**src/rtl/rf_sample_arbiter.sv**
```systemverilog
// rf_sample_arbiter: round-robin sharing of one synchronous-read RF sample
// memory port between NREQ requesters. One read per cycle, response one
// cycle later tagged with a one-hot valid. Out-of-range indices are still
// granted, so the requester never stalls, but they do not touch the memory.
module rf_sample_arbiter #(
    parameter int unsigned NREQ      = 4,
    parameter int unsigned ADDR_W    = 15,
    parameter int unsigned DATA_W    = 16,
    parameter int unsigned MEM_DEPTH = 24100
) (
    input  logic                   clk,
    input  logic                   reset,
    input  logic [NREQ-1:0]        req,
    input  logic [NREQ*ADDR_W-1:0] req_addr,
    output logic [NREQ-1:0]        gnt,
    output logic                   mem_en,
    output logic [ADDR_W-1:0]      mem_addr,
    input  logic [DATA_W-1:0]      mem_rdata,
    output logic [NREQ-1:0]        rsp_valid,
    output logic [DATA_W-1:0]      rsp_data,
    output logic                   rsp_err,
    output logic                   busy
);

    localparam int unsigned PtrW = $clog2(NREQ);

    logic [PtrW-1:0]   ptr_q;
    logic [PtrW-1:0]   ptr_d;
    logic [NREQ-1:0]   rsp_valid_q;
    logic              rsp_err_q;

    logic              found;
    int unsigned       idx;
    logic [PtrW-1:0]   win_idx;
    logic              xfer;
    logic [ADDR_W-1:0] win_addr;
    logic              in_range;

    // Search req from the pointer, wrapping; no grant while reset is held so
    // a transfer coinciding with reset is dropped rather than half-issued.
    always_comb begin
        found   = 1'b0;
        idx     = 0;
        win_idx = '0;
        gnt     = '0;
        for (int unsigned k = 0; k < NREQ; k++) begin
            idx = (32'(ptr_q) + k) % NREQ;
            if (!found && req[idx[PtrW-1:0]]) begin
                found   = 1'b1;
                win_idx = idx[PtrW-1:0];
            end
        end
        if (found && !reset) begin
            gnt[win_idx] = 1'b1;
        end
    end

    // Winner's address onto the memory port; zero when nothing transfers
    always_comb begin
        win_addr = '0;
        for (int unsigned i = 0; i < NREQ; i++) begin
            if (gnt[i]) begin
                win_addr = req_addr[i*ADDR_W +: ADDR_W];
            end
        end
        xfer     = |gnt;
        in_range = 32'(win_addr) < MEM_DEPTH;
        mem_en   = xfer && in_range;
        mem_addr = win_addr;
    end

    // Pointer moves just past the winner on a transfer, else holds
    always_comb begin
        ptr_d = ptr_q;
        if (xfer) begin
            ptr_d = PtrW'((32'(win_idx) + 1) % NREQ);
        end
    end

    // Pointer and response tag registers
    always_ff @(posedge clk or posedge reset) begin
        if (reset) begin
            ptr_q       <= '0;
            rsp_valid_q <= '0;
            rsp_err_q   <= 1'b0;
        end else begin
            ptr_q       <= ptr_d;
            rsp_valid_q <= gnt;
            rsp_err_q   <= xfer && !in_range;
        end
    end

    // Response outputs; data forced to zero when idle or out of range
    always_comb begin
        rsp_valid = rsp_valid_q;
        rsp_err   = rsp_err_q;
        rsp_data  = ((|rsp_valid_q) && !rsp_err_q) ? mem_rdata : '0;
        busy      = (|req) || (|rsp_valid_q);
    end

endmodule

```
**config.mk**
```make
export PLATFORM = asap7
export DESIGN_NAME = rf_sample_arbiter
export DESIGN_NICKNAME = d
export VERILOG_FILES = /design/src/rtl/rf_sample_arbiter.sv
export SDC_FILE = /design/constraint.sdc
export NUM_CORES = 1
export LEC_CHECK = 0
export BUFFER_PORTS_ARGS = -buffer_cell BUFx3_ASAP7_75t_R
export CAP_MARGIN = 20
export CORE_MARGIN = 1
export CORE_UTILIZATION = 40
export CORNER = BC
export DETAILED_ROUTE_END_ITERATION = 10
export GPL_ROUTABILITY_DRIVEN = 0
export PLACE_DENSITY = 0.82
export SYNTH_ARGS = -nofsm -noshare
export SYNTH_HDL_FRONTEND = slang
export SYNTH_SLANG_ARGS = --single-unit
```
**constraint.sdc**
```tcl
# times in ps, capacitances in fF
create_clock -name clk -period 750 [get_ports clk]
set_input_delay 75 -clock clk [delete_from_list [all_inputs] [get_ports clk]]
set_output_delay 75 -clock clk [all_outputs]
set_load 1 [all_outputs]
```
**asap7_excerpts/config.mk**
```make
# Some lines of asap7/config.mk
# A value set with ?= is a default, which the design's own settings replace.
export DONT_USE_CELLS          = *x1p*_ASAP7* *xp*_ASAP7*
export DONT_USE_CELLS          += SDF* ICG*
export IO_PLACER_H             ?= M4
export IO_PLACER_V             ?= M5
export MIN_ROUTING_LAYER       ?= M2
export MIN_CLK_ROUTING_LAYER   ?= M4
export MAX_ROUTING_LAYER       ?= M7
```
**asap7_excerpts/tech.lef**
```lef
# Some lines of asap7/lef/asap7_tech_1x_201209.lef
LAYER M1
  TYPE ROUTING ;
  DIRECTION VERTICAL ;
  PITCH 0.036 ;
  WIDTH 0.018 ;
END M1
LAYER M2
  TYPE ROUTING ;
  DIRECTION HORIZONTAL ;
  WIDTH 0.018 ;
  PITCH 0.045 0.036 ;
END M2
LAYER M3
  TYPE ROUTING ;
  DIRECTION VERTICAL ;
  PITCH 0.036 ;
  WIDTH 0.018 ;
END M3
LAYER M4
  TYPE ROUTING ;
  DIRECTION HORIZONTAL ;
  PITCH 0.048 ;
  WIDTH 0.024 ;
END M4
LAYER M5
  TYPE ROUTING ;
  DIRECTION VERTICAL ;
  PITCH 0.048 ;
  WIDTH 0.024 ;
END M5
LAYER M6
  TYPE ROUTING ;
  DIRECTION HORIZONTAL ;
  PITCH 0.064 ;
  WIDTH 0.032 ;
END M6
LAYER M7
  TYPE ROUTING ;
  DIRECTION VERTICAL ;
  PITCH 0.064 ;
  WIDTH 0.032 ;
  TYPE ROUTING ;
  DIRECTION VERTICAL ;
END M7
# Some lines of asap7/lef/asap7sc7p5t_28_R_1x_220121a.lef
SITE asap7sc7p5t
  CLASS CORE ;
  SIZE 0.054 BY 0.270 ;
END asap7sc7p5t
```
**asap7_excerpts/setRC.tcl**
```tcl
# Some lines of asap7/setRC.tcl
# kohm/um and fF/um, for estimates until the routed wires are extracted.
set_layer_rc -layer M2 -resistance 4.62311E-02 -capacitance 1.84542E-01
set_layer_rc -layer M3 -resistance 3.63251E-02 -capacitance 1.53955E-01
set_layer_rc -layer M4 -resistance 2.03083E-02 -capacitance 1.89434E-01
set_layer_rc -layer M5 -resistance 1.93005E-02 -capacitance 1.71593E-01
set_layer_rc -layer M6 -resistance 1.18619E-02 -capacitance 1.76146E-01
set_layer_rc -layer M7 -resistance 1.25311E-02 -capacitance 1.47030E-01
set_wire_rc -signal -resistance 3.23151E-02 -capacitance 1.73323E-01
set_wire_rc -clock -resistance 5.13971E-02 -capacitance 1.44549E-01
```
**asap7_excerpts/cells.lib**
```liberty
/* An excerpt, not the whole library; the values are those that the flow read. Cells: for some kinds
   of gate, the type with the most total area after synthesis (run 1). Some cells of the worst setup
   path after synthesis (run 1) are included. Some of that path's arcs have their delay table, with
   only the index points near the path's slews and loads. Where several tables fit an arc's edges,
   the slowest sets its delay; tables that set no delay on this path are left out. All files have
   the units and conditions of the first. Everything else is left out. */
/* asap7/lib/NLDM/asap7sc7p5t_AO_RVT_FF_nldm_211120.lib.gz */
library (asap7sc7p5t_AO_RVT_FF_nldm_211120) {
  delay_model : table_lookup;
  capacitive_load_unit (1,ff);
  leakage_power_unit : "1pW";
  time_unit : "1ps";
  voltage_unit : "1V";
  input_threshold_pct_fall : 50;
  input_threshold_pct_rise : 50;
  nom_temperature : 0;
  nom_voltage : 0.77;
  output_threshold_pct_fall : 50;
  output_threshold_pct_rise : 50;
  slew_lower_threshold_pct_fall : 10;
  slew_lower_threshold_pct_rise : 10;
  slew_upper_threshold_pct_fall : 90;
  slew_upper_threshold_pct_rise : 90;
  operating_conditions (PVT_0P77V_0C) {
    process : 1;
    temperature : 0;
    voltage : 0.77;
  }
  lu_table_template (delay_template_7x7_x1) {
    variable_1 : input_net_transition;
    variable_2 : total_output_net_capacitance;
  }
  cell (AOI211x1_ASAP7_75t_R) {
    area : 0.17496;
    pin (Y) {
      direction : output;
      function : "(!A1 * !B * !C) + (!A2 * !B * !C)";
      max_capacitance : 46.08;
      timing () {
        related_pin : "B";
        timing_sense : negative_unate;
        timing_type : combinational;
        when : "(!A1 * A2 * !C)";
        cell_rise (delay_template_7x7_x1) {
          index_1 ("5, 10, 20");
          index_2 ("0.72, 1.44");
          values ( \
            "9.34377, 12.1395", \
            "10.4852, 13.2972", \
            "12.3582, 15.5187" \
          );
        }
      }
    }
    pin (A1) {
      direction : input;
      capacitance : 0.91577;
      rise_capacitance : 0.9071;
      fall_capacitance : 0.91577;
    }
    pin (A2) {
      direction : input;
      capacitance : 0.997;
      rise_capacitance : 0.981187;
      fall_capacitance : 0.997;
    }
    pin (B) {
      direction : input;
      capacitance : 0.975073;
      rise_capacitance : 0.958762;
      fall_capacitance : 0.975073;
    }
    pin (C) {
      direction : input;
      capacitance : 1.05968;
      rise_capacitance : 1.05968;
      fall_capacitance : 1.05803;
    }
  }
}
/* asap7/lib/NLDM/asap7sc7p5t_INVBUF_RVT_FF_nldm_220122.lib.gz */
library (asap7sc7p5t_INVBUF_RVT_FF_nldm_211120) {
  lu_table_template (delay_template_7x7_x1) {
    variable_1 : input_net_transition;
    variable_2 : total_output_net_capacitance;
  }
  cell (BUFx6f_ASAP7_75t_R) {
    area : 0.1458;
    pin (Y) {
      direction : output;
      function : "A";
      max_capacitance : 184.32;
      timing () {
        related_pin : "A";
        timing_sense : positive_unate;
        timing_type : combinational;
        cell_fall (delay_template_7x7_x1) {
          index_1 ("5, 10, 20");
          index_2 ("2.88, 5.76");
          values ( \
            "11.6621, 13.293", \
            "13.3651, 14.9841", \
            "16.4406, 18.0847" \
          );
        }
      }
    }
    pin (A) {
      direction : input;
      capacitance : 1.33316;
      rise_capacitance : 1.33316;
      fall_capacitance : 1.32962;
    }
  }
}
/* asap7/lib/NLDM/asap7sc7p5t_OA_RVT_FF_nldm_211120.lib.gz */
library (asap7sc7p5t_OA_RVT_FF_nldm_211120) {
  lu_table_template (delay_template_7x7_x1) {
    variable_1 : input_net_transition;
    variable_2 : total_output_net_capacitance;
  }
  cell (OA211x2_ASAP7_75t_R) {
    area : 0.11664;
    leakage_power () {
      value : 109.87;
    }
    pin (Y) {
      direction : output;
      function : "(A1 * B * C) + (A2 * B * C)";
      max_capacitance : 92.16;
      timing () {
        related_pin : "C";
        timing_sense : positive_unate;
        timing_type : combinational;
        when : "(A1 * A2 * B)";
        cell_fall (delay_template_7x7_x1) {
          index_1 ("5, 10");
          index_2 ("1.44, 2.88, 5.76");
          values ( \
            "27.1437, 30.0481, 34.6625", \
            "28.6706, 31.5883, 36.2155" \
          );
        }
      }
    }
    pin (A1) {
      direction : input;
      capacitance : 0.541166;
      rise_capacitance : 0.536639;
      fall_capacitance : 0.541166;
    }
    pin (A2) {
      direction : input;
      capacitance : 0.570419;
      rise_capacitance : 0.570067;
      fall_capacitance : 0.570419;
    }
    pin (B) {
      direction : input;
      capacitance : 0.437017;
      rise_capacitance : 0.437017;
      fall_capacitance : 0.430291;
    }
    pin (C) {
      direction : input;
      capacitance : 0.447261;
      rise_capacitance : 0.447261;
      fall_capacitance : 0.439142;
    }
  }
}
/* asap7/lib/NLDM/asap7sc7p5t_SIMPLE_RVT_FF_nldm_211120.lib.gz */
library (asap7sc7p5t_SIMPLE_RVT_FF_nldm_250407) {
  lu_table_template (delay_template_7x7) {
    variable_1 : input_net_transition;
    variable_2 : total_output_net_capacitance;
  }
  cell (AND3x1_ASAP7_75t_R) {
    area : 0.08748;
    cell_leakage_power : 64.4823;
    leakage_power () {
      value : 64.4823;
    }
    pin (Y) {
      direction : output;
      function : "(A * B * C)";
      max_capacitance : 46.08;
    }
    pin (A) {
      direction : input;
      capacitance : 0.653322;
      rise_capacitance : 0.652422;
      fall_capacitance : 0.653322;
    }
    pin (B) {
      direction : input;
      capacitance : 0.612447;
      rise_capacitance : 0.612447;
      fall_capacitance : 0.601276;
    }
    pin (C) {
      direction : input;
      capacitance : 0.645417;
      rise_capacitance : 0.645417;
      fall_capacitance : 0.633478;
    }
  }
  cell (AND5x1_ASAP7_75t_R) {
    area : 0.11664;
    pin (Y) {
      direction : output;
      function : "(A * B * C * D * E)";
      max_capacitance : 368.64;
      timing () {
        related_pin : "D";
        timing_sense : positive_unate;
        timing_type : combinational;
        cell_fall (delay_template_7x7) {
          index_1 ("10, 20");
          index_2 ("5.76, 11.52");
          values ( \
            "29.9202, 43.3653", \
            "33.2821, 46.7168" \
          );
        }
      }
    }
    pin (A) {
      direction : input;
      capacitance : 0.565781;
      rise_capacitance : 0.563914;
      fall_capacitance : 0.565781;
    }
    pin (B) {
      direction : input;
      capacitance : 0.521039;
      rise_capacitance : 0.521039;
      fall_capacitance : 0.510908;
    }
    pin (C) {
      direction : input;
      capacitance : 0.519626;
      rise_capacitance : 0.519626;
      fall_capacitance : 0.508592;
    }
    pin (D) {
      direction : input;
      capacitance : 0.519304;
      rise_capacitance : 0.519304;
      fall_capacitance : 0.507665;
    }
    pin (E) {
      direction : input;
      capacitance : 0.560405;
      rise_capacitance : 0.560405;
      fall_capacitance : 0.547897;
    }
  }
  cell (OR4x2_ASAP7_75t_R) {
    area : 0.11664;
    pin (Y) {
      direction : output;
      function : "(A) + (B) + (C) + (D)";
      max_capacitance : 92.16;
      timing () {
        related_pin : "C";
        timing_sense : positive_unate;
        timing_type : combinational;
        cell_fall (delay_template_7x7) {
          index_1 ("5, 10");
          index_2 ("2.88, 5.76");
          values ( \
            "34.4198, 39.6615", \
            "35.3186, 40.5636" \
          );
        }
      }
    }
    pin (A) {
      direction : input;
      capacitance : 0.656953;
      rise_capacitance : 0.656953;
      fall_capacitance : 0.655805;
    }
    pin (B) {
      direction : input;
      capacitance : 0.61397;
      rise_capacitance : 0.602273;
      fall_capacitance : 0.61397;
    }
    pin (C) {
      direction : input;
      capacitance : 0.611683;
      rise_capacitance : 0.599487;
      fall_capacitance : 0.611683;
    }
    pin (D) {
      direction : input;
      capacitance : 0.629715;
      rise_capacitance : 0.616013;
      fall_capacitance : 0.629715;
    }
  }
}
/* asap7/lib/NLDM/asap7sc7p5t_SEQ_RVT_FF_nldm_220123.lib */
library (asap7sc7p5t_SEQ_RVT_FF_nldm_220123) {
  cell (DFFASRHQNx1_ASAP7_75t_R) {
    area : 0.37908;
    leakage_power () {
      value : 190.671;
    }
    pin (QN) {
      direction : output;
      function : "IQN";
      max_capacitance : 46.08;
    }
    pin (CLK) {
      direction : input;
      capacitance : 0.503152;
      rise_capacitance : 0.503152;
      fall_capacitance : 0.502958;
    }
    pin (D) {
      direction : input;
      capacitance : 0.623429;
      rise_capacitance : 0.623429;
      fall_capacitance : 0.620511;
    }
    pin (RESETN) {
      direction : input;
      capacitance : 0.802909;
      rise_capacitance : 0.802909;
      fall_capacitance : 0.800303;
    }
    pin (SETN) {
      direction : input;
      capacitance : 1.16446;
      rise_capacitance : 1.16211;
      fall_capacitance : 1.16446;
    }
    ff (IQN,IQNN) {
      clear : "!SETN";
      clocked_on : "CLK";
      next_state : "!D";
      preset : "!RESETN";
    }
  }
}
```
=== Yosys cells after proc, flatten, opt, wreduce, memory -nomap -nowiden ===
Cells that the tools add are included.

* Register bits: 7
* Bits in latches: 0
* Bits in writable memories: 0
* ROM bits: 0
* Logic and storage cells: 56
* Memories: 0

* Add/sub/neg operators: 4
* Multiply operators: 0
* Div/mod/pow operators: 0
* Order comparisons: 7
* Eq/ne operators: 0
* Shift operators: 0
* Muxes and demuxes: 24
* Bitwise logic cells: 0
* Reductions and logical operators: 18

{| class="wikitable"
|+ Operator list
! operator !! number
|-
| two-way mux 15 bit || 4
|-
| two-way mux 16 bit || 1
|-
| < comparator 15 bit (second input constant) || 1
|-
| < comparator 2 x 3 -> 1 bit (second input constant) || 5
|-
| OR reduction 4 bit || 3
|-
| two-way mux 1 bit || 9
|-
| binary-select mux 1 bit (select 2 bit) || 4
|-
| logical AND 1 bit || 8
|-
| two-way mux 2 bit || 4
|-
| zero test 1 bit || 6
|-
| adder 2 x 1 -> 2 bit (second input constant) || 2
|-
| adder 2 bit (second input constant) || 2
|-
| two-way mux 4 bit || 1
|-
| demux 1 bit (select 2 bit) || 1
|-
| greater-or-equal comparator 2 x 1 -> 1 bit (second input constant) || 1
|-
| logical OR 1 bit || 1
|}

=== Logic depth before layout (Yosys ltp) ===
Gate-level depths: netlist (run 1).

* Depth after elaboration: 24
* Depth in mapped cells: 11

=== Least setup slack after synthesis (run 1) ===
Ideal clock, no wire load.

* Path kind: in2out
* From: input req[2]
* To: output mem_en
* Arrival: 281.4 ps
* Required time: 675.0 ps
* Setup slack: 393.6 ps
* Cell stages on the path: 10
* Path buffers: 2
* Cell sequence: BUFx6f -> OR4x2 -> AND2x4 -> OA211x2 -> BUFx6f -> AND2x4 -> AO221x2 -> AND5x1 -> OA211x2 -> AOI211x1

* Longest elaborated chain between the ends: 23

{| class="wikitable"
|+ RTL lines
! item !! line !! text
|-
| from (decl) || 13 || <nowiki>input logic [NREQ-1:0] req,</nowiki>
|-
| binary-select mux 1 bit (select 2 bit) || 48 || <nowiki>if (!found && req[idx[PtrW-1:0]]) begin</nowiki>
|-
| two-way mux 1 bit (implied by the code) || 48 ||
|-
| two-way mux 1 bit || 48 ||
|-
| zero test 1 bit || 48 ||
|-
| logical AND 1 bit || 48 ||
|-
| two-way mux 1 bit || 48 ||
|-
| zero test 1 bit || 48 ||
|-
| logical AND 1 bit || 48 ||
|-
| [... 6 more ...] || -- ||
|-
| two-way mux 1 bit (implied by the code) || 54 || <nowiki>gnt[win_idx] = 1'b1;</nowiki>
|-
| demux 1 bit (select 2 bit) || 54 ||
|-
| two-way mux 4 bit * || 53 || <nowiki>if (found && !reset) begin</nowiki>
|-
| via gnt[0] || 15 || <nowiki>output logic [NREQ-1:0] gnt,</nowiki>
|-
| two-way mux 15 bit * (4 in a row) || 62 || <nowiki>if (gnt[i]) begin</nowiki>
|-
| via mem_addr[9] || 17 || <nowiki>output logic [ADDR_W-1:0] mem_addr,</nowiki>
|-
| < comparator 15 bit * || 67 || <nowiki>in_range = 32'(win_addr) < MEM_DEPTH;</nowiki>
|-
| logical AND 1 bit * || 68 || <nowiki>mem_en = xfer && in_range;</nowiki>
|-
| to (decl) || 16 || <nowiki>output logic mem_en,</nowiki>
|}

The timed path passes the listed nets; every way through them passes the cells marked *. The select of a mux whose other input is x is not followed.

=== Worst setup path after layout (run 1) ===
* From: register ptr_q[0]
* To: output mem_en

* Longest elaborated chain between the ends: 23

{| class="wikitable"
|+ RTL lines
! item !! line !! text
|-
| from (decl) || 27 || <nowiki>logic [PtrW-1:0] ptr_q;</nowiki>
|-
| from (signal assigned) || 87 || <nowiki>ptr_q <= ptr_d;</nowiki>
|-
| branches (longest 16 deep; another with < comparator 2 x 3 -> 1 bit) || -- ||
|-
| two-way mux 4 bit * || 53 ||
|-
| two-way mux 15 bit (4 in a row) || 62 ||
|-
| < comparator 15 bit || 67 ||
|-
| logical AND 1 bit * || 68 ||
|}

Every way passes the cells marked *. The select of a mux whose other input is x is not followed.

=== Use of the excerpt's cells after synthesis (run 1) ===
{| class="wikitable"
|+ Instances and area
! library cell !! number !! area (µm²)
|-
| DFFASRHQNx1 || 7 || 2.654
|-
| OA211x2 || 22 || 2.566
|-
| AND3x1 || 23 || 2.012
|-
| BUFx6f || 2 || 0.292
|-
| AOI211x1 || 1 || 0.175
|-
| AND5x1 || 1 || 0.117
|-
| OR4x2 || 1 || 0.117
|-
| types not in the excerpt (29) || 100 || 10.264
|-
| all cells || 157 || 18.196
|}

=== Slew, load and delay along the worst setup path after synthesis (run 1) ===
Ideal clock, no wire load.

* Path kind: in2out
* Input arrival: 75.0 ps

{| class="wikitable"
|+ Arcs
! library cell !! arc !! edge in and out !! input transition (ps) !! fanout !! load (fF) !! arc delay (ps) !! arrival at the output (ps)
|-
| BUFx6f || A->Y || fall->fall || 0.0 || 8 || 5.22 || 11.3 || 86.3
|-
| OR4x2 || C->Y || fall->fall || 7.8 || 4 || 3.38 || 35.8 || 122.1
|-
| AND2x4 || B->Y || fall->fall || 17.2 || 2 || 0.99 || 15.9 || 138.0
|-
| OA211x2 || C->Y || fall->fall || 5.0 || 3 || 3.05 || 30.3 || 168.3
|-
| BUFx6f || A->Y || fall->fall || 15.3 || 10 || 5.35 || 16.4 || 184.7
|-
| AND2x4 || B->Y || fall->fall || 8.1 || 5 || 3.50 || 14.9 || 199.6
|-
| AO221x2 || B1->Y || fall->fall || 8.1 || 2 || 1.51 || 24.5 || 224.1
|-
| AND5x1 || D->Y || fall->fall || 10.5 || 1 || 0.44 || 17.7 || 241.8
|-
| OA211x2 || C->Y || fall->fall || 5.6 || 2 || 1.61 || 27.7 || 269.5
|-
| AOI211x1 || B->Y || fall->rise || 11.7 || 1 || 1.00 || 11.9 || 281.4
|}

* Arrival: 281.4 ps
* Required time: 675.0 ps
* Setup slack: 393.6 ps

==> results of run 1 <==
[routing by layer]
| metal | routed length [um] | up-vias | GRT usage [%] |
|---|---|---|---|
| M1 | - | 838 | - |
| M2 | 194 | 1044 | 18.33 |
| M4 | 99 | 57 | 5.684 |
| M7 | 0 | - | 0 |
| M6 | 0 | 0 | 0 |
| M3 | 251 | 184 | 17.41 |
| M5 | 47 | 0 | 3.928 |
[flip-flops by register name, indices dropped and copies added (netlist names)]
signal	flops
rsp_valid	4
ptr_q	2
rsp_err	1
[worst reg2reg max path, stage by stage, from the launching register on]
cell and delay (ps):
DFFASRHQNx1 63, AND3x1 22, AO221x1 29, OR3x2 43, AO21x1 22, AO22x1 26
AND5x1 23, OA211x2 28, AO21x2 19
[power by group through the flow]
stage | Combinational (W) | Clock (W) | Sequential [W]
after floorplan | 0.000119 | 0 | 0.0000183
after global placement | 0.000164 | 0 | 0.0000244
after detailed placement | 0.000165 | 0 | 0.0000243
after CTS | 0.000165 | 0.0000122 | 0.0000242
after global routing | 0.000171 | 0.0000128 | 0.0000246
final | 0.000164 | 0.0000120 | 0.0000242
[layout make-up]
class	count	share of cell area [%]
Multi-Input combinational cell	119	45.51
Timing Repair Buffer	123	36.59
Sequential cell	7	9.023
Tap cell	48	4.760
Inverter	13	2.082
Tie cell	7	1.041
Clock buffer	4	0.9916
[cell families (layout without fill, tap and decap cells)]
family	after synthesis	after routing	synth area share [%]
compound gates	75	75	50.48
simple gates	43	43	22.20
buf+inv	30	140	11.62
flops	7	7	14.58
other cells	1	7	0.2404
xor+xnor	1	1	0.8814
[path summary, 6_finish.rpt]
kind,slack (ps),startpoint,endpoint
max,364,ptr_q[0]$_DFFE_PP0P_,mem_en
min,48,reset,ptr_q[0]$_DFFE_PP0P_
max reg2reg,470,ptr_q[0]$_DFFE_PP0P_,rsp_err$_DFF_PP0_
min reg2reg,60,ptr_q[0]$_DFFE_PP0P_,ptr_q[0]$_DFFE_PP0P_
max in group asynchronous,689,reset,rsp_valid[1]$_DFF_PP0_
min in group clk,60,ptr_q[0]$_DFFE_PP0P_,ptr_q[0]$_DFFE_PP0P_
[cells in the final DEF (no fill, tap or decap), types with 2 or more instances in the layout]
cell / count
AND2x4: 3
TIEHIx1: 7
OA31x2: 3
AND3x1: 23
DFFASRHQNx1: 7
BUFx3: 123
NAND2x1: 3
AO21x1: 20
AO222x2: 2
AND2x2: 5
INVx1: 11
OR2x2: 3
AO221x1: 7
BUFx2: 4
OA21x2: 5
AO22x1: 6
AOI221x1: 3
OA211x2: 22
[stage by stage]
stage / utilization [%] / cell area, um2
after global routing: 67.78 / 29.41
after global placement: 67.10 / 29.12
after CTS: 67.78 / 29.41
after detailed placement: 67.10 / 29.12
after floorplan: - / 18.46
final: 67.78 / 29.41
==> impl_results.md, run 1 <==
* Status: completed
* Total power at 0.0002002 W
* Average cell area after synthesis at 0.1159 um2
* Clk sink count at 7
* CP bufs+invs at 1
* Layout cell share with drive strength beyond 1 at 65.20%
* IO buf count at 123
* Startpoint class of the critical path: flip-flop
* CP arrival at 311 ps
* Most frequent cell after synthesis: AND3x1
* Pre-CTS WS at ~370 ps
* Crit path time final at 386.1 ps
* Total GRT Usage at 9.228%
* Total number of vias at 2123
* Fin cells at 321
* Ys async rst share at 100.0%
* WS Path Type: reg2out
* Switching share of total power at 40.35%
* Synthesis-to-finish area growth at 61.62%
* Longest Clk Path Bufs at 2
* Root Buffer: BUFx2
* Area of the multi-input gates at 13.38 um2
* Final slew viol count at 0
* First-pass GRT wire length at 926 um
* Top cell type's share of synthesized area at roughly 15%
* Die Width at ~8.7 um
* Largest net degree at the start of global routing at 18
* Wire per inst at 1.847 um
* Slowest CP cell: DFFASRHQNx1
* Critical Path Stages at 9
* Post-synth top flop: DFFASRHQNx1
* Fmax at 2590 MHz
* Nets@finish at roughly 360
* Post-DP HPWL at about 520 um
* H-tree depth at 1
* Internal power at 0.0001194 W
* Slowest stage delay, CP at 63 ps
* Worst setup margin at 363.9 ps
* Layout fillers at 273
* Crit path required time at 675 ps
* Post_cts resized at 0
* HP Class: in2async
* Synth warn at 1
* Row count at 24
* Die Height at around 9 um
* DRT Wirelength at 593 um
* Ant diodes at 0
* Final Hold Vio Count at 0
* Synth top area cells: DFFASRHQNx1 (15%), OA211x2 (14%), AND3x1 (11%)
* Max-Cap Viols at 0
* Cell count after synthesis at between 150 and 200
* Synth Register Bits at 7
* Logic gate share of total power at 81.9%
* PD cells at a little under 7000 mW/mm2
* Post-CTS setup buffers at 0
* Clock network power share at 6.0%
* Register area at 2.654 um2
* Mapped Area at 18.20 um2
* Cell family with most CP delay: compound AO/OA/AOI/OAI gates
* Core ar. at 43.39 um2
* Sequential cell fraction of total power at 12.1%
* Crit path max fanout at 17
* Post-DR vias/cell at 6.614
* Setup TNS at 0 ps
* Worst vdd ir at roughly 1200 uV
* Post-route ant nets at 0
* CTS tree: done
* Setup Skew at about 1.5 ps
* Placed Cells at 317
* Ports at about 120
* Vias in the first global route at between 2000 and 2500
* Cells on worst reg2reg path at 8
* Die ar. at between 70 and 80 um2
* Synth unique cells at 36
* Drt first pass iters at 3
* Sequential area share after synthesis at 14.58%
* Worst hold margin at 47.62 ps
* DR iter-0 viols at 37
* Crit share post-route at 51.48%
* RSZ-0062 raised after global routing: no
* Leakage power at ~18 nW
* Setup violations, final at 0
* DR DRC count at 0
* Max transition margin at 73.68%
* Num CTS Buffers at 3
* Worst-Skew Late Latency at approximately 27 ps
* GR Overflow Total at 0
* Worst path cell trace: AND3x1 -> AO221x1 -> OR3x2 -> AO21x1 -> AO22x1 -> AND5x1 -> OA211x2 -> AOI211x1 -> BUFx3
* Worst-margin pin slew at 84.22 ps
* CTS Hold Bufs at 0
* CTS clk-pin slew, worst paths at around 11 ps
* Psw at 0.00008077 W
* Initial Utilization at about two fifths
* Post-synth top cells: AND3x1 (23), OA211x2 (22), AO21x1 (20)
* Synth area leader: DFFASRHQNx1
* Crit path capture type: output pin
Power figures use the tool's default switching activity.
==> inputs of run 2 (changes only) <==
- ABC_AREA: unset -> 1
- PLACE_DENSITY: 0.82 -> 0.76
- clock period: 750 -> 320 ps (I/O delays scaled with it)
==> impl_results.md, run 2 <==
* Cells on worst reg2reg path at 21 (was 8)
* Final slew viol count at 0 (unchanged)
* DR DRC count at 0 (unchanged)
* Crit path capture type: output pin (unchanged)
* Die ar. at 107.5 um2 (was 76.46 um2)
* Ports at 124 (unchanged)
* Die Height at 10.37 um (was 8.744 um)
* HP Class: in2async (unchanged)
* RSZ-0062 raised after global routing: yes (was no)
* Mapped Area at 28.02 um2 (was 18.20 um2)
* Max-Cap Viols at 0 (unchanged)
* Number of flip-flops in the largest register at 4 (unchanged)
* Synth Register Bits at 7 (unchanged)
* Die Width at 10.37 um (was 8.744 um)
* Max transition margin at 74.46% (was 73.68%)
* Fmax at 2736 MHz
* Worst setup margin at -45.54 ps (was 363.9 ps)
* Area of the multi-input gates at 21.97 um2 (was 13.38 um2)
* Post-synth top flop: DFFASRHQNx1 (unchanged)
* H-tree depth at 1 (unchanged)
* Post-route ant nets at 0 (unchanged)
* Crit path time final at 365.5 ps
* Commonest non-fill, non-tap cell in the layout: BUFx3 (unchanged)
* Crit share post-route at 114.2%
* DRT Wirelength at 741 um (was 593 um)
* Crit. Startpoint: ptr_q[0]$_DFFE_PP0P_ (unchanged)
* Synthesis-to-finish area growth at 62.80% (was 61.62%)
* Row count at 30 (was 24)
* Worst-margin pin slew at 81.73 ps (was 84.22 ps)
* Synth top area cells: NOR2x1 (15%), NOR3x1 (13%), NAND2x1 (12%) (was DFFASRHQNx1 (15%), OA211x2 (14%), AND3x1 (11%))
* Startpoint class of the critical path: flip-flop (unchanged)
* Sequential area share after synthesis at 9.469% (was 14.58%)
* IO buf count at 123 (unchanged)
* CP arrival at 334 ps (was 311 ps)
* Cell area after layout at 45.62 um2 (was 29.41 um2)
* CP endpoint: mem_en (unchanged)
* Post-synth top cells: INVx1 (49), NOR2x1 (47), NAND2x1 (38) (was AND3x1 (23), OA211x2 (22), AO21x1 (20))
* Synth unique cells at 33 (was 36)
* Initial Utilization at 41.60% (was 41.94%)
* R2r startpoint: ptr_q[0]$_DFFE_PP0P_ (unchanged)
* Num CTS Buffers at 3 (unchanged)
* Ant diodes at 0 (unchanged)
* RR Endpoint: rsp_err$_DFF_PP0_ (unchanged)
* Clk sink count at 7 (unchanged)
* WS Path Type: reg2out (unchanged)
* R2R setup slack at -13 ps (was 470 ps)
* Most frequent cell after synthesis: INVx1 (was AND3x1)
* Crit path max fanout at 8 (was 17)
* Root Buffer: BUFx2 (unchanged)
* First-pass GRT wire length at 1256 um (was 926 um)
* Core ar. at 67.36 um2 (was 43.39 um2)
* Vias in the first global route at 2804 (was 2056)
* CTS Hold Bufs at 0 (unchanged)
* CTS tree: done (unchanged)
* Final Hold Vio Count at 0 (unchanged)
* Most frequent cells in the layout: BUFx3 (159), INVx1 (49), NOR2x1 (46) (was BUFx3 (123), AND3x1 (23), OA211x2 (22))
* Worst-Skew Late Latency at 27 ps (about the same)
* Top cell type's share of synthesized area at 14.67% (was 14.58%)
* Synth warn at 1 (unchanged)
* Ys async rst share at 100.0% (unchanged)
* Synth area leader: NOR2x1 (was DFFASRHQNx1)
* Wire per inst at 1.500 um (was 1.847 um)
* Post-DP HPWL at 678.7 um (was 523.3 um)
* Average cell area after synthesis at 0.1086 um2 (was 0.1159 um2)
* Layout fillers at 407 (was 273)
* Total GRT Usage at 8.700% (was 9.228%)
* Setup Skew at 1.006 ps (was 1.523 ps)
* DR iter-0 viols at 41 (was 37)
* Nets@finish at 517 (was 356)
* CTS clk-pin slew, worst paths at 10 ps (was 11 ps)
* Total number of vias at 2656 (was 2123)
* Post-DP Area at 44.51 um2 (was 29.12 um2)
* Layout cell share with drive strength beyond 1 at 48.39% (was 65.20%)
* Drt first pass iters at 4 (was 3)
* Failing checks: setup timing
* Longest Clk Path Bufs at 2 (unchanged)
* Post-DR vias/cell at 5.377 (was 6.614)
* Largest net degree at the start of global routing at 18 (unchanged)
* Status: finished with violations (was completed)
* Setup violations, final at 12 (was 0)
* Crit path required time at 288 ps (was 675 ps)
* GR Overflow Total at 0 (unchanged)
* Register area at 2.654 um2 (unchanged)
* Cell count after synthesis at 258 (was 157)
-- run 2: cell count changes in the layout (fill, tap and decap cells not counted), moves of 19 or more --
cell	before	now
OA211x2	22	0
NOR3x1	0	22
AO21x1	20	1
INVx1	11	49
BUFx3	123	159
NOR2x1	0	46
NAND2x1	3	37
-- run 2: kinds of logic (layout without fill, tap and decap cells) --
| family | after synthesis | in the layout | synth area share [%] |
|---|---|---|---|
| xor+xnor | 2 | 2 | 1.249 |
| buf+inv | 62 | 232 | 12.43 |
| other cells | 1 | 7 | 0.1561 |
| flops | 7 | 7 | 9.469 |
| compound gates | 26 | 26 | 11.86 |
| simple gates | 160 | 160 | 64.83 |
-- run 2: stage by stage --
stage          hold slack [ps]  util (%)  cells  TNS [ps]  setup slack (ps)
6_report                 12.27     67.73    494    -156.5            -45.54
5_1_grt                  13.01     67.73    494    -344.7            -61.25
4_1_cts                  12.50     67.16    492    -140.8            -44.19
3_5_place_dp             39.73     66.08    485    -16.04            -16.04
3_3_place_gp             39.56     66.08    485    -12.60            -12.60
2_1_floorplan            29.30         -    264    -6.389            -6.389
-- run 2: per-layer routing --
| layer | up-vias | wire length, um | track usage, % |
|---|---|---|---|
| M1 | 1147 | - | - |
| M4 | 49 | 76 | 3.124 |
| M7 | - | 0 | 0 |
| M3 | 153 | 345 | 17.47 |
| M5 | 0 | 47 | 3.250 |
| M2 | 1307 | 272 | 18.43 |
| M6 | 0 | 0 | 0 |
-- run 2: cell type report --
cell class / count / share of cell area, %
inverters: 52 / 5.177
repair buffers: 176 / 35.70
multi-input cells: 188 / 48.16
clock buffers: 4 / 0.6392
flip-flops and latches: 7 / 5.817
well taps: 60 / 3.835
tie cells: 7 / 0.6711
-- run 2: worst min path at each step --
stage,start,to,slack [ps],cells past startpoint
6_report,reset,rsp_valid[2]$_DFF_PP0_,12,2
5_1_grt,reset,ptr_q[1]$_DFFE_PP0P_,13,2
4_1_cts,reset,ptr_q[1]$_DFFE_PP0P_,13,2
3_5_place_dp,reset,ptr_q[1]$_DFFE_PP0P_,40,2
3_3_place_gp,reset,rsp_valid[2]$_DFF_PP0_,40,2
2_1_floorplan,reset,ptr_q[0]$_DFFE_PP0P_,29,1
-- run 2: worst max-delay path: stages, from the launching register on --
cell	delay, ps
DFFASRHQNx1	42
BUFx6f	20
BUFx6f	15
NAND2x1	12
NAND2x2	12
NOR2x1	15
NOR2x1	17
NAND3x2	19
OAI21x1	12
NOR2x1	18
BUFx3	19
NAND3x1	7
NAND2x1	11
NOR2x1	11
NAND2x1	12
NOR2x1	12
NAND2x1	13
OAI21x1	13
NOR2x2	8
BUFx3	13
-- run 2: repair_timing --
action,4_1_cts,5_1_grt
gates cloned,0,1
pin swaps,6,9
resized for setup,2,6
endpoints found under the setup margin,13,15
setup buffers,3,1
Power of run 2 is not shown: default switching activity piles up to over one toggle a cycle in this logic, so the estimate is an artifact.
==> inputs of run 3 (changes only) <==
- CELL_PAD_IN_SITES_DETAIL_PLACEMENT: unset -> 1
- CELL_PAD_IN_SITES_GLOBAL_PLACEMENT: unset -> 1
- CORE_UTILIZATION: 40 -> 36
- PLACE_DENSITY: 0.76 -> unset
- PLACE_DENSITY_LB_ADDON: unset -> 0.1
- clock period: 320 -> 460 ps (I/O delays scaled with it)
==> impl_results.md, run 3 (synthesis gave the netlist of run 2 again) <==
* Clk sink count at 7 (unchanged)
* Max transition margin at 71.09% (was 74.46%)
* Row count at 32 (was 30)
* Longest Clk Path Bufs at 2 (unchanged)
* Area of the multi-input gates at 21.84 um2 (was 21.97 um2)
* DRT Wirelength at 759 um (was 741 um)
* GR Overflow Total at 0 (unchanged)
* HP Class: in2async (unchanged)
* Crit path time final at 439.6 ps
* Die ar. at 117.1 um2 (was 107.5 um2)
* H-tree depth at 1 (unchanged)
* Psw at 0.0005119 W
* Core ar. at 75.58 um2 (was 67.36 um2)
* Vias in the first global route at 2619 (was 2804)
* Layout cell share with drive strength beyond 1 at 41.04% (was 48.39%)
* Setup TNS at 0 ps (was -156.5 ps)
* CTS tree: done (unchanged)
* Die Height at 10.82 um (was 10.37 um)
* Total GRT Usage at 7.975% (was 8.700%)
* Initial Utilization at 37.08% (was 41.60%)
* CP arrival at 394 ps (was 334 ps)
* Die Width at 10.82 um (was 10.37 um)
* WS Path Type: reg2out (unchanged)
* DR iter-0 viols at 22 (was 41)
* Synthesis-to-finish area growth at 44.28% (was 62.80%)
* Worst vdd ir at 4946 uV
* Post_cts resized at 0 (was 2)
* Fmax at 2275 MHz
* IO buf count at 123 (unchanged)
* Setup Skew at 0.9502 ps (was 1.006 ps)
* CTS Hold Bufs at 0 (unchanged)
* Crit path required time at 414 ps (was 288 ps)
* Register area at 2.654 um2 (unchanged)
* Logic gate share of total power at around 90%
* Commonest non-fill, non-tap cell in the layout: BUFx3 (unchanged)
* Post-CTS setup buffers at 0 (was 3)
* First-pass GRT wire length at 1190 um (was 1256 um)
* Max-Cap Viols at 0 (unchanged)
* Switching share of total power at 57.43%
* Post-DR vias/cell at 5.548 (was 5.377)
* Crit share post-route at between 90% and 100%
* Total number of vias at 2491 (was 2656)
* Layout fillers at 640 (was 407)
* Nets@finish at 468 (was 517)
* Ports at 124 (unchanged)
* Ant diodes at 0 (unchanged)
* Final core occ at 53.49% (was 67.73%)
* Crit path capture type: output pin (unchanged)
* DR DRC count at 0 (unchanged)
* Final Hold Vio Count at 0 (unchanged)
* Setup violations, final at 0 (was 12)
* Final slew viol count at 0 (unchanged)
* Root Buffer: BUFx2 (unchanged)
* Most frequent cells in the layout: BUFx3 (127), INVx1 (49), NOR2x1 (47) (was BUFx3 (159), INVx1 (49), NOR2x1 (46))
* Wire per inst at 1.690 um (was 1.500 um)
* CTS clk-pin slew, worst paths at 11 ps (was 10 ps)
* Post-DP HPWL at 682.3 um (was 678.7 um)
* Status: completed (was finished with violations)
* Worst-margin pin slew at 92.51 ps (was 81.73 ps)
* Clock network power share at under 10%
* Number of flip-flops in the largest register at 4 (unchanged)
* Crit path max fanout at 18 (was 8)
* PD cells at 22050 mW/mm2
* Sequential cell fraction of total power at 5.8%
* Post-route ant nets at 0 (unchanged)
* Leakage power at roughly 25 nW
* Worst-Skew Late Latency at 27 ps (about the same)
* Largest net degree at the start of global routing at 19 (was 18)
* RSZ-0062 raised after global routing: no (was yes)
* Num CTS Buffers at 3 (unchanged)
* Internal power at 0.0003795 W
* Drt first pass iters at 2 (was 4)
* Startpoint class of the critical path: flip-flop (unchanged)
-- run 3: metal layers --
layer / global-route usage (%) / routed length [um] / vias up
M1: - / - / 1048
M2: 16.11 / 266 / 1237
M3: 16.03 / 340 / 146
M4: 3.565 / 91 / 60
M5: 3.111 / 59 / 0
M6: 0 / 0 / 0
M7: 0 / 0 / -
-- run 3: final timing paths --
| path | from | to | slack (ps) | depth (start not counted) |
|---|---|---|---|---|
| worst max-delay path | ptr_q[0]$_DFFE_PP0P_ | mem_en | 20 | 16 |
| worst min-delay path | reset | rsp_err$_DFF_PP0_ | 26 | 2 |
| worst max register to register | ptr_q[0]$_DFFE_PP0P_ | rsp_err$_DFF_PP0_ | 108 | 14 |
| worst min register to register | ptr_q[0]$_DFFE_PP0P_ | ptr_q[0]$_DFFE_PP0P_ | 76 | 2 |
| max in group asynchronous | reset | ptr_q[0]$_DFFE_PP0P_ | 424 | 2 |
| min in group clk | req_addr[36] | rsp_err$_DFF_PP0_ | 49 | 5 |
-- run 3: power groups by stage --
stage	registers [W]	logic [W]	clock network, W
6_report	0.0000516	0.000820	0.0000198
5_1_grt	0.0000528	0.000863	0.0000208
4_1_cts	0.0000518	0.000833	0.0000199
3_5_place_dp	0.0000522	0.000831	0
3_3_place_gp	0.0000521	0.000827	0
2_1_floorplan	0.0000440	0.000639	0
-- run 3: layout make-up --
cell class	instances	area share (%)
clock buffers	4	0.7212
inverters	52	5.842
multi-input cells	188	54.02
flip-flops and latches	7	6.563
well taps	64	4.616
tie cells	7	0.7573
repair buffers	127	27.48
-- run 3: metrics by stage --
stage	hold slack (ps)	area [um2]	std cells	setup WS, ps	power (W)
after floorplan	43.30	28.29	264	118.9	0.0006831
after global placement	54.28	40.14	445	57.19	0.0008787
after detailed placement	54.38	40.14	445	51.90	0.0008837
after CTS	26.24	40.43	449	20.64	0.0009045
after global routing	26.54	40.43	449	1.514	0.0009364
final	26.14	40.43	449	20.39	0.0008914
-- run 3: worst max-delay path, stage by stage, from the launching register on --
cell and delay (ps):
DFFASRHQNx1 60, BUFx3 34, XOR2x1 28, NOR2x1 16, OAI21x1 15, NOR2x2 16, NOR2x2 12, NAND2x2 39
NOR2x1 40, NAND2x1 18, NAND2x1 9, NOR2x1 13, NAND3x1 9, AOI21x1 11, OAI21x1 13, NOR2x2 8
BUFx3 13
